## src/rtl/pwp_pkg.sv

```systemverilog
// Shared definitions for the bit-serial subtractor.
// FSM state encoding used by the control path.
package pwp_pkg;

  typedef enum logic [1:0] {
    IDLE  = 2'd0,
    SHIFT = 2'd1,
    DONE  = 2'd2
  } state_t;

endpackage

```

## src/rtl/bit_full_subtractor.sv

```systemverilog
// Single-bit full subtractor slice: diff = x - y - bin.
// Combinational; fed by the operand shift-register LSBs.
module bit_full_subtractor (
  input  logic x,
  input  logic y,
  input  logic bin,
  output logic diff,
  output logic bout
);

  assign diff = x ^ y ^ bin;
  assign bout = (~x & y) | (~(x ^ y) & bin);

endmodule

```

## src/rtl/n_bit_serial_subtractor.sv

```systemverilog
// Bit-serial N-bit subtractor d = a - b, one bit per clock.
// Optional signed overflow output when SERIAL_SUB_OVF_EN is defined.
module n_bit_serial_subtractor
  import pwp_pkg::*;
#(
  parameter int N = 8
) (
  input  logic         clk,
  input  logic         rst,
  input  logic         in_valid,
  output logic         in_ready,
  input  logic [N-1:0] a,
  input  logic [N-1:0] b,
  output logic         out_valid,
  input  logic         out_ready,
  output logic [N-1:0] d,
  output logic         borrow
`ifdef SERIAL_SUB_OVF_EN
  ,
  output logic         ovf
`endif
);

  localparam int CW = (N > 2) ? $clog2(N) : 1;
  localparam logic [CW-1:0] LAST = CW'(N - 1);

  state_t r_state;
  state_t w_next;

  logic [N-1:0]  r_sa;
  logic [N-1:0]  r_sb;
  logic [N-2:0]  r_res;
  logic          r_br;
  logic [CW-1:0] r_cnt;
  logic [N-1:0]  r_d;
  logic          r_borrow;

  logic          w_diff;
  logic          w_bout;
  logic          w_acc;
  logic          w_last;
  logic [N-1:0]  w_res_next;

  bit_full_subtractor u_bfs (
    .x    (r_sa[0]),
    .y    (r_sb[0]),
    .bin  (r_br),
    .diff (w_diff),
    .bout (w_bout)
  );

  assign w_acc      = in_valid && (r_state == IDLE);
  assign w_last     = (r_state == SHIFT) && (r_cnt == LAST);
  assign w_res_next = {w_diff, r_res};

  always_ff @(posedge clk) begin
    if (rst) begin
      r_state <= IDLE;
    end else begin
      r_state <= w_next;
    end
  end

  always_comb begin
    w_next    = r_state;
    in_ready  = 1'b0;
    out_valid = 1'b0;
    unique case (r_state)
      IDLE: begin
        in_ready = 1'b1;
        if (in_valid) w_next = SHIFT;
      end
      SHIFT: begin
        if (r_cnt == LAST) w_next = DONE;
      end
      DONE: begin
        out_valid = 1'b1;
        if (out_ready) w_next = IDLE;
      end
      default: w_next = IDLE;
    endcase
  end

  always_ff @(posedge clk) begin
    if (rst) begin
      r_sa     <= '0;
      r_sb     <= '0;
      r_res    <= '0;
      r_br     <= 1'b0;
      r_cnt    <= '0;
      r_d      <= '0;
      r_borrow <= 1'b0;
    end else if (w_acc) begin
      r_sa  <= a;
      r_sb  <= b;
      r_res <= '0;
      r_br  <= 1'b0;
      r_cnt <= '0;
    end else if (r_state == SHIFT) begin
      r_sa  <= r_sa >> 1;
      r_sb  <= r_sb >> 1;
      r_res <= w_res_next[N-1:1];
      r_br  <= w_bout;
      r_cnt <= r_cnt + 1'b1;
      // Results only move on entry to DONE so they hold through IDLE
      if (w_last) begin
        r_d      <= w_res_next;
        r_borrow <= w_bout;
      end
    end
  end

  assign d      = r_d;
  assign borrow = r_borrow;

`ifdef SERIAL_SUB_OVF_EN
  logic r_amsb;
  logic r_bmsb;
  logic r_ovf;

  always_ff @(posedge clk) begin
    if (rst) begin
      r_amsb <= 1'b0;
      r_bmsb <= 1'b0;
      r_ovf  <= 1'b0;
    end else if (w_acc) begin
      r_amsb <= a[N-1];
      r_bmsb <= b[N-1];
    end else if (w_last) begin
      r_ovf <= (r_amsb ^ r_bmsb) & (w_diff ^ r_amsb);
    end
  end

  assign ovf = r_ovf;
`endif

endmodule

```

## config.mk

```make
export PLATFORM = ihp-sg13g2
export DESIGN_NAME = n_bit_serial_subtractor
export DESIGN_NICKNAME = d
export VERILOG_FILES = /design/src/rtl/pwp_pkg.sv /design/src/rtl/bit_full_subtractor.sv /design/src/rtl/n_bit_serial_subtractor.sv
export SDC_FILE = /design/constraint.sdc
export NUM_CORES = 1
export LEC_CHECK = 0
export BUFFER_PORTS_ARGS = -buffer_cell sg13g2_buf_2
export CAP_MARGIN = 20
export CORE_MARGIN = 18
export CORE_UTILIZATION = 25
export DETAILED_ROUTE_END_ITERATION = 10
export GPL_TIMING_DRIVEN = 0
export MAX_ROUTING_LAYER = Metal4
export PLACE_DENSITY = 0.54
export REMOVE_ABC_BUFFERS = 1
export SYNTH_ARGS = -nofsm -noshare
export SYNTH_HDL_FRONTEND = slang
export SYNTH_SLANG_ARGS = --single-unit
```

## constraint.sdc

```tcl
create_clock -name clk -period 1 [get_ports clk]
set_clock_uncertainty 0.1 [all_clocks]
set_input_delay 0.15 -clock clk [delete_from_list [all_inputs] [get_ports clk]]
set_output_delay 0.15 -clock clk [all_outputs]
set_load 0.02 [all_outputs]
```

* Word-level counts from Yosys, hierarchy flattened
Index checks and enable logic that the tools add are counted.
** Word-level totals
- Output and inout bits :: 11
- Input bits :: 20
- Bits in registers :: 38
** Operators by class
- Eq/ne operators :: 6
- Reductions and logical operators :: 7
- Add/sub/neg operators :: 1
- Mux-type cells :: 10
- Bitwise logic cells :: 8
** Operators by type and width (count)
- $mux 8 :: 4
- $mux 2 :: 3
- $ne 2x2->1 const B :: 3
- $pmux 2 s3 :: 1
- $reduce_and 3->1 :: 2
- $add 3x1->3 const B :: 1
- $eq 3x3->1 const B :: 1
- $not 1->1 :: 3
- $and 1x1->1 :: 2
- $eq 2x1->1 const B :: 1
- $eq 2x2->1 const B :: 1
- $logic_and 1x1->1 :: 2
- $logic_not 2->1 :: 1
- $mux 1 :: 2
- $reduce_bool 2->1 :: 1
- $reduce_or 2->1 :: 1
- $xor 1x1->1 :: 2
- $or 1x1->1 :: 1

* Longest topological paths before layout
Gate-level depths: netlist of the first run.
- Depth after elaboration :: 4
- Gate-level depth with buffers :: 6

* Modules after synthesis
Synthesis of the first run repeated with hierarchy kept, for this count alone.
** Unflattened totals
- Cell total of the unflattened synthesis :: 195
- Area total of the unflattened synthesis :: 3394.7 um^2
** By module, submodules not included
- n_bit_serial_subtractor :: instances 1, area an instance 3342.1 um^2, cells an instance 190
- bit_full_subtractor :: instances 1, area an instance 52.6 um^2, cells an instance 5

* Least setup slack after synthesis of the first run
OpenSTA, ideal clock, no wires.
- Kind :: flip-flop to flip-flop
- Start :: reg r_state[0]
- End :: reg r_borrow (netlist: borrow)
- Buffers on the path :: 2
- Cell stages (with the launch flop) :: 7
- Clock period less this slack :: 1.043 ns
- Slack :: -0.043 ns
- Arrival time :: 0.819 ns
- Cells stage by stage :: dfrbpq_1 -> nor2b_2 -> buf_8 -> and4_1 -> buf_8 -> and2_1 -> nor3_2
** Between the ends
- Word-level cells in the longest chain between the ends :: 4
- Elaborated cells between the ends (all ways) :: 6
** Ends and longest elaborated chain
- start, declared :: line n_bit_serial_subtractor.sv:27 : state_t r_state;
- start signal, assigned :: line n_bit_serial_subtractor.sv:60 : r_state <= w_next;
- $logic_not 2->1 :: line n_bit_serial_subtractor.sv:52 : assign w_acc = in_valid && (r_state == IDLE);
- $logic_and 1x1->1 :: line n_bit_serial_subtractor.sv:52
- $not 1->1 (no line)
- $reduce_and 3->1 (no line) (*)
- end signal, assigned :: line n_bit_serial_subtractor.sv:108 : r_borrow <= w_bout;
- end, declared :: line n_bit_serial_subtractor.sv:36 : logic r_borrow;
Every way passes the cells marked *; elsewhere a longest branch is shown, timed or not.
A chain may end at the register's enable or synchronous reset.

* Worst setup path after layout of the first run
Ends and elaborated chain as after synthesis.

==> impl_metrics.tcl, run 1 <==
set metrics [dict create \
    setup_viol 29 \
    leakagePower_nw 538 \
    grt_overflow 0 \
    cp_max_fo 5 \
    path_class "reg2reg" \
    cts_buffers 9 \
    antenna_left 0 \
    failed_checks "negative setup slack" \
    vias_per_cell 5.15 \
    cts.clk_slew.worst_paths_ns 0.04 \
    num_tap_cells 0 \
    use_metal3_pct 6.75 \
    p_per_area_mw_per_mm2 656 \
    worstSetupStartpoint "r_state[0]" \
    avgRoutedWirePerCell_microns 21.8 \
    tns_ns -0.912 \
    htreeDepth 3 \
    placement.setup.worst_slack_ns -0.576 \
    ir_worst_vdd_mv 5.68 \
    yosys_warnings 1 \
    grt_max_degree 9 \
    startpoint_type "flip-flop" \
    synthMuxAreaShare_pct 0 \
    final.period_utilization_pct 108 \
    start_util_pct 25.7 \
    antenna_found_initial 0 \
    place_area_sq_mm 0.00394 \
    crit_chain "nor2b_2 > buf_8 > and4_2 > buf_2 > nor2_2 > nor3_2" \
    critPathCaptureType "flip-flop" \
    port_buffers 30 \
    worst_pin_slew_ns 0.259 \
    max_freq_mhz 925 \
    top_usage_layer "Metal2" \
    pin_count 31 \
    drc 0 \
    r2r_slack_ns -0.08 \
    syn_area_sq_mm 0.00337 \
    drv_fanout 0 \
    wirelength_microns 6850 \
    clkLatencyLatePin_ns 0.23 \
    synth_xor_area_share_pct 2.15 \
    slew_viol_final 0 \
    reg2reg_to "borrow" \
    die_width_microns 152 \
    globalplace.congestion 0.611 \
    status "complete, but fails checks" \
    cp.required_ns 1.00 \
    drive_gt1_share_pct 36.2 \
    r2r_start "r_state[0]" \
    cap_viol_max_count 0 \
    total_power_mw 3.21 \
    synth_cell_type_count 26 \
    yosys_register_bits 38 \
    grt_pass1_vias 1633 \
    cts-root-buf "buf_4" \
    arrival_ns 1.08 \
    grt_pass1_wl_microns 10100 \
    dp_hpwl_microns 4640 \
    hold_ws_ns 0.0183 \
    syn_avg_cell_area_sq_um 17.6 \
    num_rows 30 \
    grt_util_all_layers_pct 5.42 \
    finalHoldViolations 0 \
    layout_setup_ws_ns -0.0816 \
    yosysSeqAreaShare_pct 55.2 \
    hp-class "in2reg" \
    coreArea_sq_mm 0.0131 \
    r2r_cells 6 \
    fin_nets 335 \
    synthSimpleGateAreaFrac_pct 24.3 \
    cts_tree "done" \
    rsz0062_at_grt "yes" \
    antenna_cells 0 \
    endpoint "borrow" \
    synth_cells 192 \
    cts_max_path_buffers 2 \
    drt_iter0_markers 71 \
    area_growth_syn_to_layout_pct 45.0 \
    stdcell_area_sq_mm 0.00489 \
    clkSinkCount 38 \
    cpMaxStageDelayCell "dfrbpq_2" \
    grt.metal4_usage_pct 0 \
    slowest_delay_ns 0.21 \
    metal2_usage_pct 9.06 \
    fp.dieH_microns 152 \
    slew_headroom_pct 89.7 \
    period_minus_slack_ns 1.08 \
    die-area_sq_mm 0.0232 \
    first_pass_iters 4 \
    vias 1623 \
    synth-compound-area-share_pct 13.8 \
    synth_comb_area_leader "simple AND/OR/NAND/NOR gates" \
]
-- per-stage QoR --
stage | instances | utilization [%]
after floorplan | 215 | -
after global placement | 245 | 28.7
after detailed placement | 268 | 30.0
after CTS | 296 | 33.6
after global routing | 315 | 37.3
final | 315 | 37.3
-- cell usage after synthesis --
cell type,number,share of area [%]
nor2_2,2,0.65
a21oi_1,14,3.8
nand4_1,2,0.65
buf_1,7,1.5
dfrbpq_1,38,55
nand2_1,26,5.6
nand2_2,9,2.9
xor2_1,2,0.86
nor3_2,1,0.48
and4_1,1,0.43
xnor2_1,3,1.3
nor2b_1,2,0.54
buf_2,5,1.3
o21ai_1,2,0.54
and2_1,13,3.5
a22oi_1,4,1.3
nand2b_1,4,1.1
a21oi_2,8,3.4
nor2_1,15,3.2
nor2b_2,1,0.38
nor3_1,12,3.2
nand3_1,6,1.6
buf_8,2,1.4
tiehi,1,0.22
a221oi_1,11,4.7
inv_1,1,0.16
-- metal layers --
metal	wire length, microns	part of all wire, %	up-vias
Metal5	0	0	-
Metal4	52	0.76	0
Metal3	3050	44	11
Metal2	3750	55	709
Metal1	-	-	903
-- placed cells by master, fill, tap and decap left out, types with 5 or more instances in the layout --
cell / n
nand2_2: 17
nand2_1: 18
buf_1: 24
nor3_1: 12
nand3_1: 6
buf_4: 12
and2_1: 12
a21oi_1: 7
buf_2: 35
nor2_1: 5
dlygate4sd3_1: 12
tiehi: 38
a221oi_1: 11
dfrbpq_1: 36
a21oi_2: 15
nor2_2: 12
buf_8: 13
-- what timing repair did --
| action | 4_1_cts | 5_1_grt |
|---|---|---|
| pin swaps | 3 | 12 |
| hold buffers | 9 | 3 |
| hold endpoints to repair | 9 | 3 |
| gates resized for setup | 32 | 50 |
| setup buffers | 10 | 17 |
| endpoints found under the setup margin | 39 | 39 |
-- registers in the layout, indices dropped and copies added, names as in the netlist --
name / flops
borrow: 1
d: 8
r_br: 1
r_cnt: 3
r_res: 7
r_sa: 8
r_sb: 8
r_state: 2
-- final cells by class --
cell class	count	area, sq um
multi-input combinational	138	1470
tie	38	276
inverter	1	5.44
sequential	38	1870
fill	858	8230
clock inverter	2	10.9
timing repair buffer	89	1130
clock buffer	9	131
-- cells by family (layout without fill, tap and decap cells) --
kind of cell              after synthesis  count (layout)
AOI/OAI and AO/OA                      39              39
xor gates and xnor gates                5               5
buffers and inverters                  15             101
DFF                                    38              38
other                                   1              38
and+or+nand+nor                        94              94
-- how the worst min path moves through the flow --
| stage | from | endpoint | slack, ns | cells past startpoint |
|---|---|---|---|---|
| CTS | a[4] | r_sa[4] | 0.0004 | 3 |
| global placement | r_res[0] | d[0] | 0.19 | 2 |
| global route | a[1] | r_sa[1] | 0.02 | 3 |
| floorplan | rst | d[0] | 0.1 | 1 |
| detailed placement | r_res[0] | d[0] | 0.19 | 2 |
| finish | a[1] | r_sa[1] | 0.02 | 3 |
-- power by group --
part           switching (mW)  total, mW  internal (mW)
combinational           0.163      0.368          0.205
clock                   0.356      0.692          0.336
sequential             0.0247       2.15           2.12
-- worst max-delay path, delay by kind of cell, from the launching register on --
family | cells | cell delay (ns)
AND/OR/NAND/NOR | 4 | 0.45
flip-flops | 1 | 0.21
buffers and inverters | 2 | 0.19
Power figures use the tool's default switching activity.
==> run 2, diff against run 1 <==
- SYNTH_HIERARCHICAL: not set -> 1
==> run 2 against run 1 <==
The flow still finishes with violations (negative setup slack). Highest routed layer unchanged. Worst hold slack gained 0.0036 ns. Critical path type unchanged. Via count decreased by 7.6%. Die area grew 0.49%.
==> impl_metrics.tcl, run 2 <==
set metrics [dict create \
    status "complete, but fails checks" \
    failed_checks "negative setup slack" \
    num_rows 30 \
    cp_max_fo 7 \
    area_growth_syn_to_layout_pct 29.6 \
    synthFlopType "dfrbpq_1" \
    hold_ws_ns 0.0220 \
    dp_hpwl_microns 4850 \
    slew_viol_final 0 \
    r2r_start "r_state[0]" \
    cp.required_ns 1.01 \
    syn_avg_cell_area_sq_um 17.4 \
    vias_per_cell 5.10 \
    yosysSeqAreaShare_pct 54.8 \
    fin_nets 314 \
    synth_top_area_share_pct 54.8 \
    hp-start "a[7]" \
    grt_pass1_wl_microns 10300 \
    wirelength_microns 6470 \
    num_tap_cells 0 \
    finalHoldViolations 0 \
    ir_worst_vdd_mv 4.24 \
    avgRoutedWirePerCell_microns 22.0 \
    max_freq_mhz 991 \
    setup_viol 7 \
    yosys_register_bits 38 \
    start_util_pct 25.8 \
    drc 0 \
    grt_max_degree 9 \
    worst_pin_slew_ns 0.190 \
    port_buffers 30 \
    arrival_ns 1.02 \
    cts_buffers 9 \
    synth_cells 195 \
    yosysTopAreaCell "dfrbpq_1" \
    ff_latch_area_sq_mm 0.00187 \
    critPathCaptureType "flip-flop" \
    synth_most_common_cell "dfrbpq_1" \
    layout_setup_ws_ns -0.00876 \
    cts_max_path_buffers 2 \
    clkLatencyLatePin_ns 0.22 \
    drive_gt1_share_pct 22.8 \
    antenna_left 0 \
    grt_util_all_layers_pct 5.57 \
    startpoint_type "flip-flop" \
    final_cell_mix "tiehi, dfrbpq_1, buf_2, o21ai_1, nand2_1" \
    cap_viol_max_count 0 \
    rsz0062_at_grt "yes" \
    worstSetupStartpoint "r_state[0]" \
    grt_overflow 0 \
    coreArea_sq_mm 0.0132 \
    leakagePower_nw 561 \
    antenna_cells 0 \
    yosys_warnings 4 \
    die_width_microns 153 \
    synthTopCellsByArea "dfrbpq_1, a221oi_1, o21ai_1, nand2b_1, nor2b_1" \
    antenna_found_initial 0 \
    pin_count 31 \
    cts_tree "done" \
    globalplace.congestion 0.611 \
    first_pass_iters 4 \
    clkSinkCount 38 \
    period_minus_slack_ns 1.01 \
    htreeDepth 3 \
    vias 1499 \
    hp-class "in2reg" \
    cts.clk_slew.worst_paths_ns 0.04 \
    slew_headroom_pct 92.4 \
    die-area_sq_mm 0.0233 \
    cts-root-buf "buf_4" \
    drt_iter0_markers 85 \
    syn_area_sq_mm 0.00339 \
    p_per_area_mw_per_mm2 704 \
    multi_input_area_sq_mm 0.00132 \
    final_util_pct 33.4 \
    path_class "reg2reg" \
    fp.dieH_microns 153 \
    final_common_cell "tiehi" \
    synth_common_cells "dfrbpq_1, o21ai_1, nand2_1, nand2b_1" \
    fillers 904 \
    synth_cell_type_count 26 \
    final.period_utilization_pct 101 \
    drv_fanout 0 \
    grt_pass1_vias 1621 \
]
[run 2: final cells by class]
cell class                 instances  share of cell area, %
clock buffer                       9                   2.97
clock inverter                     2                  0.247
inverter                          16                   2.10
multi-input combinational        127                   30.1
sequential                        38                   42.4
tie                               38                   6.27
timing repair buffer              64                   16.0
[run 2: metal layers]
metal | GRT usage [%] | wire [microns]
Metal4 | 0.177 | 146
Metal5 | - | 0
Metal3 | 6.17 | 2780
Metal2 | 10.2 | 3540
[run 2: final timing paths]
kind	end	slack (ns)	cells past startpoint
setup / recovery	d[4]	-0.009	5
hold / removal	r_sa[7]	0.02	3
setup reg to reg	d[4]	-0.009	5
hold reg to reg	r_res[2]	0.20	2
[run 2: stage by stage]
stage	setup TNS (ns)	power (mW)	worst slack (ns)	area (sq um)	instances
floorplan	-6.46	2.30	-0.326	3520	219
global placement	-19.17	2.37	-0.755	3800	249
detailed placement	-16.06	2.39	-0.764	3940	269
CTS	-1.60	3.11	-0.0682	4300	290
global route	-1.28	3.22	-0.0704	4400	294
finish	-0.0436	3.10	-0.00876	4400	294
[run 2: power breakdown]
part | internal (mW) | switching [mW]
Sequential | 2.13 | 0.0225
Combinational | 0.133 | 0.138
Clock | 0.335 | 0.339
Total | 2.60 | 0.499
[run 2: critical path, cell delays in order (launching register included)]
cell and delay (ns):
dfrbpq_2 0.21, buf_8 0.09, nand4_1 0.14, nor2_2 0.10, buf_8 0.10, mux2_1 0.15
[run 2: kinds of logic (layout without fill, tap and decap cells)]
group / Yosys count / in the layout / share of synthesized area [%]
mux: 7 / 7 / 3.74
xor+xnor: 4 / 4 / 1.71
flops: 38 / 38 / 54.8
buf+inv: 29 / 91 / 6.73
other cells: 1 / 38 / 0.214
compound gates: 50 / 50 / 15.7
simple gates: 66 / 66 / 17.0
[run 2: timing repair]
item / in CTS / in global routing
resized for setup: 27 / 16
gates cloned: 0 / 0
pin swaps: 16 / 10
hold buffers: 1 / 0
setup buffers: 10 / 5
endpoints found under the setup margin: 40 / 38
hold endpoints to repair: 1 / 0
==> run 3, diff against run 2 <==
- PLACE_DENSITY: 0.54 -> 0.53
- clock period: 1 -> 1.1 ns (I/O delays scaled with it)
==> run 3 against run 2 <==
Utilization shrank 0.84 points. Critical path depth grew 1. Final cell count shrank 2.7%. Wire length shrank 1.7%. Die area is the same. Largest power group unchanged. Sequential power shrank 9.3%. Total power shrank 9.6%. The flow now finishes without violations. Sequential cell count is the same.
==> impl_metrics.tcl, run 3 (synthesis results as in run 2) <==
set metrics [dict create \
    final.period_utilization_pct 97.8 \
    max_freq_mhz 929 \
    globalplace.congestion 0.604 \
    arrival_ns 1.08 \
    vias 1497 \
    wl_metal4_microns 72 \
    dp_hpwl_microns 4730 \
    first_pass_iters 4 \
    drc 0 \
    placement.setup.worst_slack_ns -0.668 \
    final_util_pct 32.6 \
    p_per_area_mw_per_mm2 653 \
    place_area_sq_mm 0.00394 \
    startpoint_type "flip-flop" \
    top_layer_used "Metal4" \
    ir_worst_vdd_mv 3.01 \
    grt_pass1_vias 1611 \
    wirelength_microns 6360 \
    drv_fanout 0 \
    start_util_pct 25.8 \
    num_rows 30 \
    layout_setup_ws_ns 0.0237 \
    worstSetupStartpoint "r_state[0]" \
    stdcell_area_sq_mm 0.00429 \
    slew_viol_final 0 \
    antenna_cells 0 \
    drive_gt1_share_pct 21.3 \
    total_power_mw 2.80 \
    fillers 896 \
    status "finished, final reports clean" \
    hp-start "b[7]" \
    fin_nets 306 \
    worst_pin_slew_ns 0.179 \
    vias_per_cell 5.23 \
    antenna_left 0 \
    fp.dieH_microns 153 \
    clkLatencyLatePin_ns 0.22 \
    final_cell_mix "tiehi, dfrbpq_1, buf_2, o21ai_1" \
    grt_pass1_wl_microns 10300 \
    cts_buffers 9 \
    hp-class "in2reg" \
    setup_viol 0 \
    metal3RoutedLength_microns 2780 \
    drt_iter0_markers 76 \
    antenna_found_initial 0 \
    slew_headroom_pct 92.9 \
    wl_metal2_microns 3500 \
    cts_hold_buffers 0 \
    critPathCaptureType "flip-flop" \
    hold_ws_ns 0.0194 \
    reg2reg_to "borrow" \
    clkSinkCount 38 \
    finalHoldViolations 0 \
    final_common_cell "tiehi" \
    hold_path_end "r_sb[7]" \
    grt_max_degree 9 \
    cts.clk_slew.worst_paths_ns 0.04 \
    leakagePower_nw 568 \
    pin_count 31 \
    cp.required_ns 1.10 \
    r2r_slack_ns 0.02 \
    path_class "reg2reg" \
    die_width_microns 153 \
    port_buffers 30 \
    coreArea_sq_mm 0.0132 \
    die-area_sq_mm 0.0233 \
    rsz0062_at_grt "yes" \
    hold_depth 3 \
    avgRoutedWirePerCell_microns 22.2 \
    cts_max_path_buffers 2 \
    cp_max_fo 8 \
    period_minus_slack_ns 1.08 \
    cap_viol_max_count 0 \
    htreeDepth 3 \
    cts-root-buf "buf_4" \
    cts_tree "done" \
    area_growth_syn_to_layout_pct 26.3 \
    grt_overflow 0 \
    r2r_start "r_state[0]" \
    grt_util_all_layers_pct 5.55 \
    num_tap_cells 0 \
    r2r_cells 6 \
]
==> run 3: cell count changes in the layout (fill, tap and decap cells not counted), moves of 2 or more <==
cell and change:
nand2b_2 -2, nand2b_1 +2, buf_8 -4, buf_1 -5
==> run 3: worst max-delay path by stage <==
stage               endpoint  slack, ns  cells past startpoint
detailed placement      d[4]      -0.67                      5
floorplan               d[1]      -0.23                      3
CTS                   borrow      0.009                      6
global route            d[2]      -0.03                      6
finish                borrow       0.02                      6
global placement        d[4]      -0.66                      3
==> run 3: report_power, final <==
group | internal (mW) | switching [mW]
Sequential | 1.93 | 0.0205
Combinational | 0.109 | 0.119
Clock | 0.305 | 0.312
Total | 2.35 | 0.451
==> run 3: worst max-delay path, cell delays in order, from the launching register on <==
cell and delay, ns:
dfrbpq_2 0.21, buf_8 0.08, buf_16 0.07, nand4_1 0.14
buf_2 0.16, nand3b_1 0.11, a21oi_1 0.08
==> run 3: cell type report <==
| class | instances | area [sq um] | area share, % |
|---|---|---|---|
| sequential | 38 | 1870 | 43.5 |
| multi-input combinational | 127 | 1300 | 30.4 |
| timing repair buffer | 56 | 615 | 14.3 |
| tie | 38 | 276 | 6.43 |
| clock buffer | 9 | 131 | 3.05 |
| inverter | 16 | 88.9 | 2.07 |
| clock inverter | 2 | 10.9 | 0.254 |
==> run 3: layer usage <==
| metal | global-route usage [%] | vias to the layer above |
|---|---|---|
| Metal3 | 6.35 | 11 |
| Metal2 | 10.0 | 649 |
| Metal4 | 0 | 0 |
| Metal5 | - | - |
| Metal1 | - | 837 |
==> run 3: what timing repair did <==
item | 4_1_cts | 5_1_grt
setup endpoints to repair | 40 | 33
setup buffers | 5 | 2
pin swaps | 3 | 3
gates resized for setup | 25 | 8
==> run 3: metrics by stage <==
stage          instances  TNS [ns]
2_1_floorplan        219     -2.88
3_3_place_gp         249    -15.36
3_5_place_dp         269    -14.17
4_1_cts              284         0
5_1_grt              286    -0.166
6_report             286         0
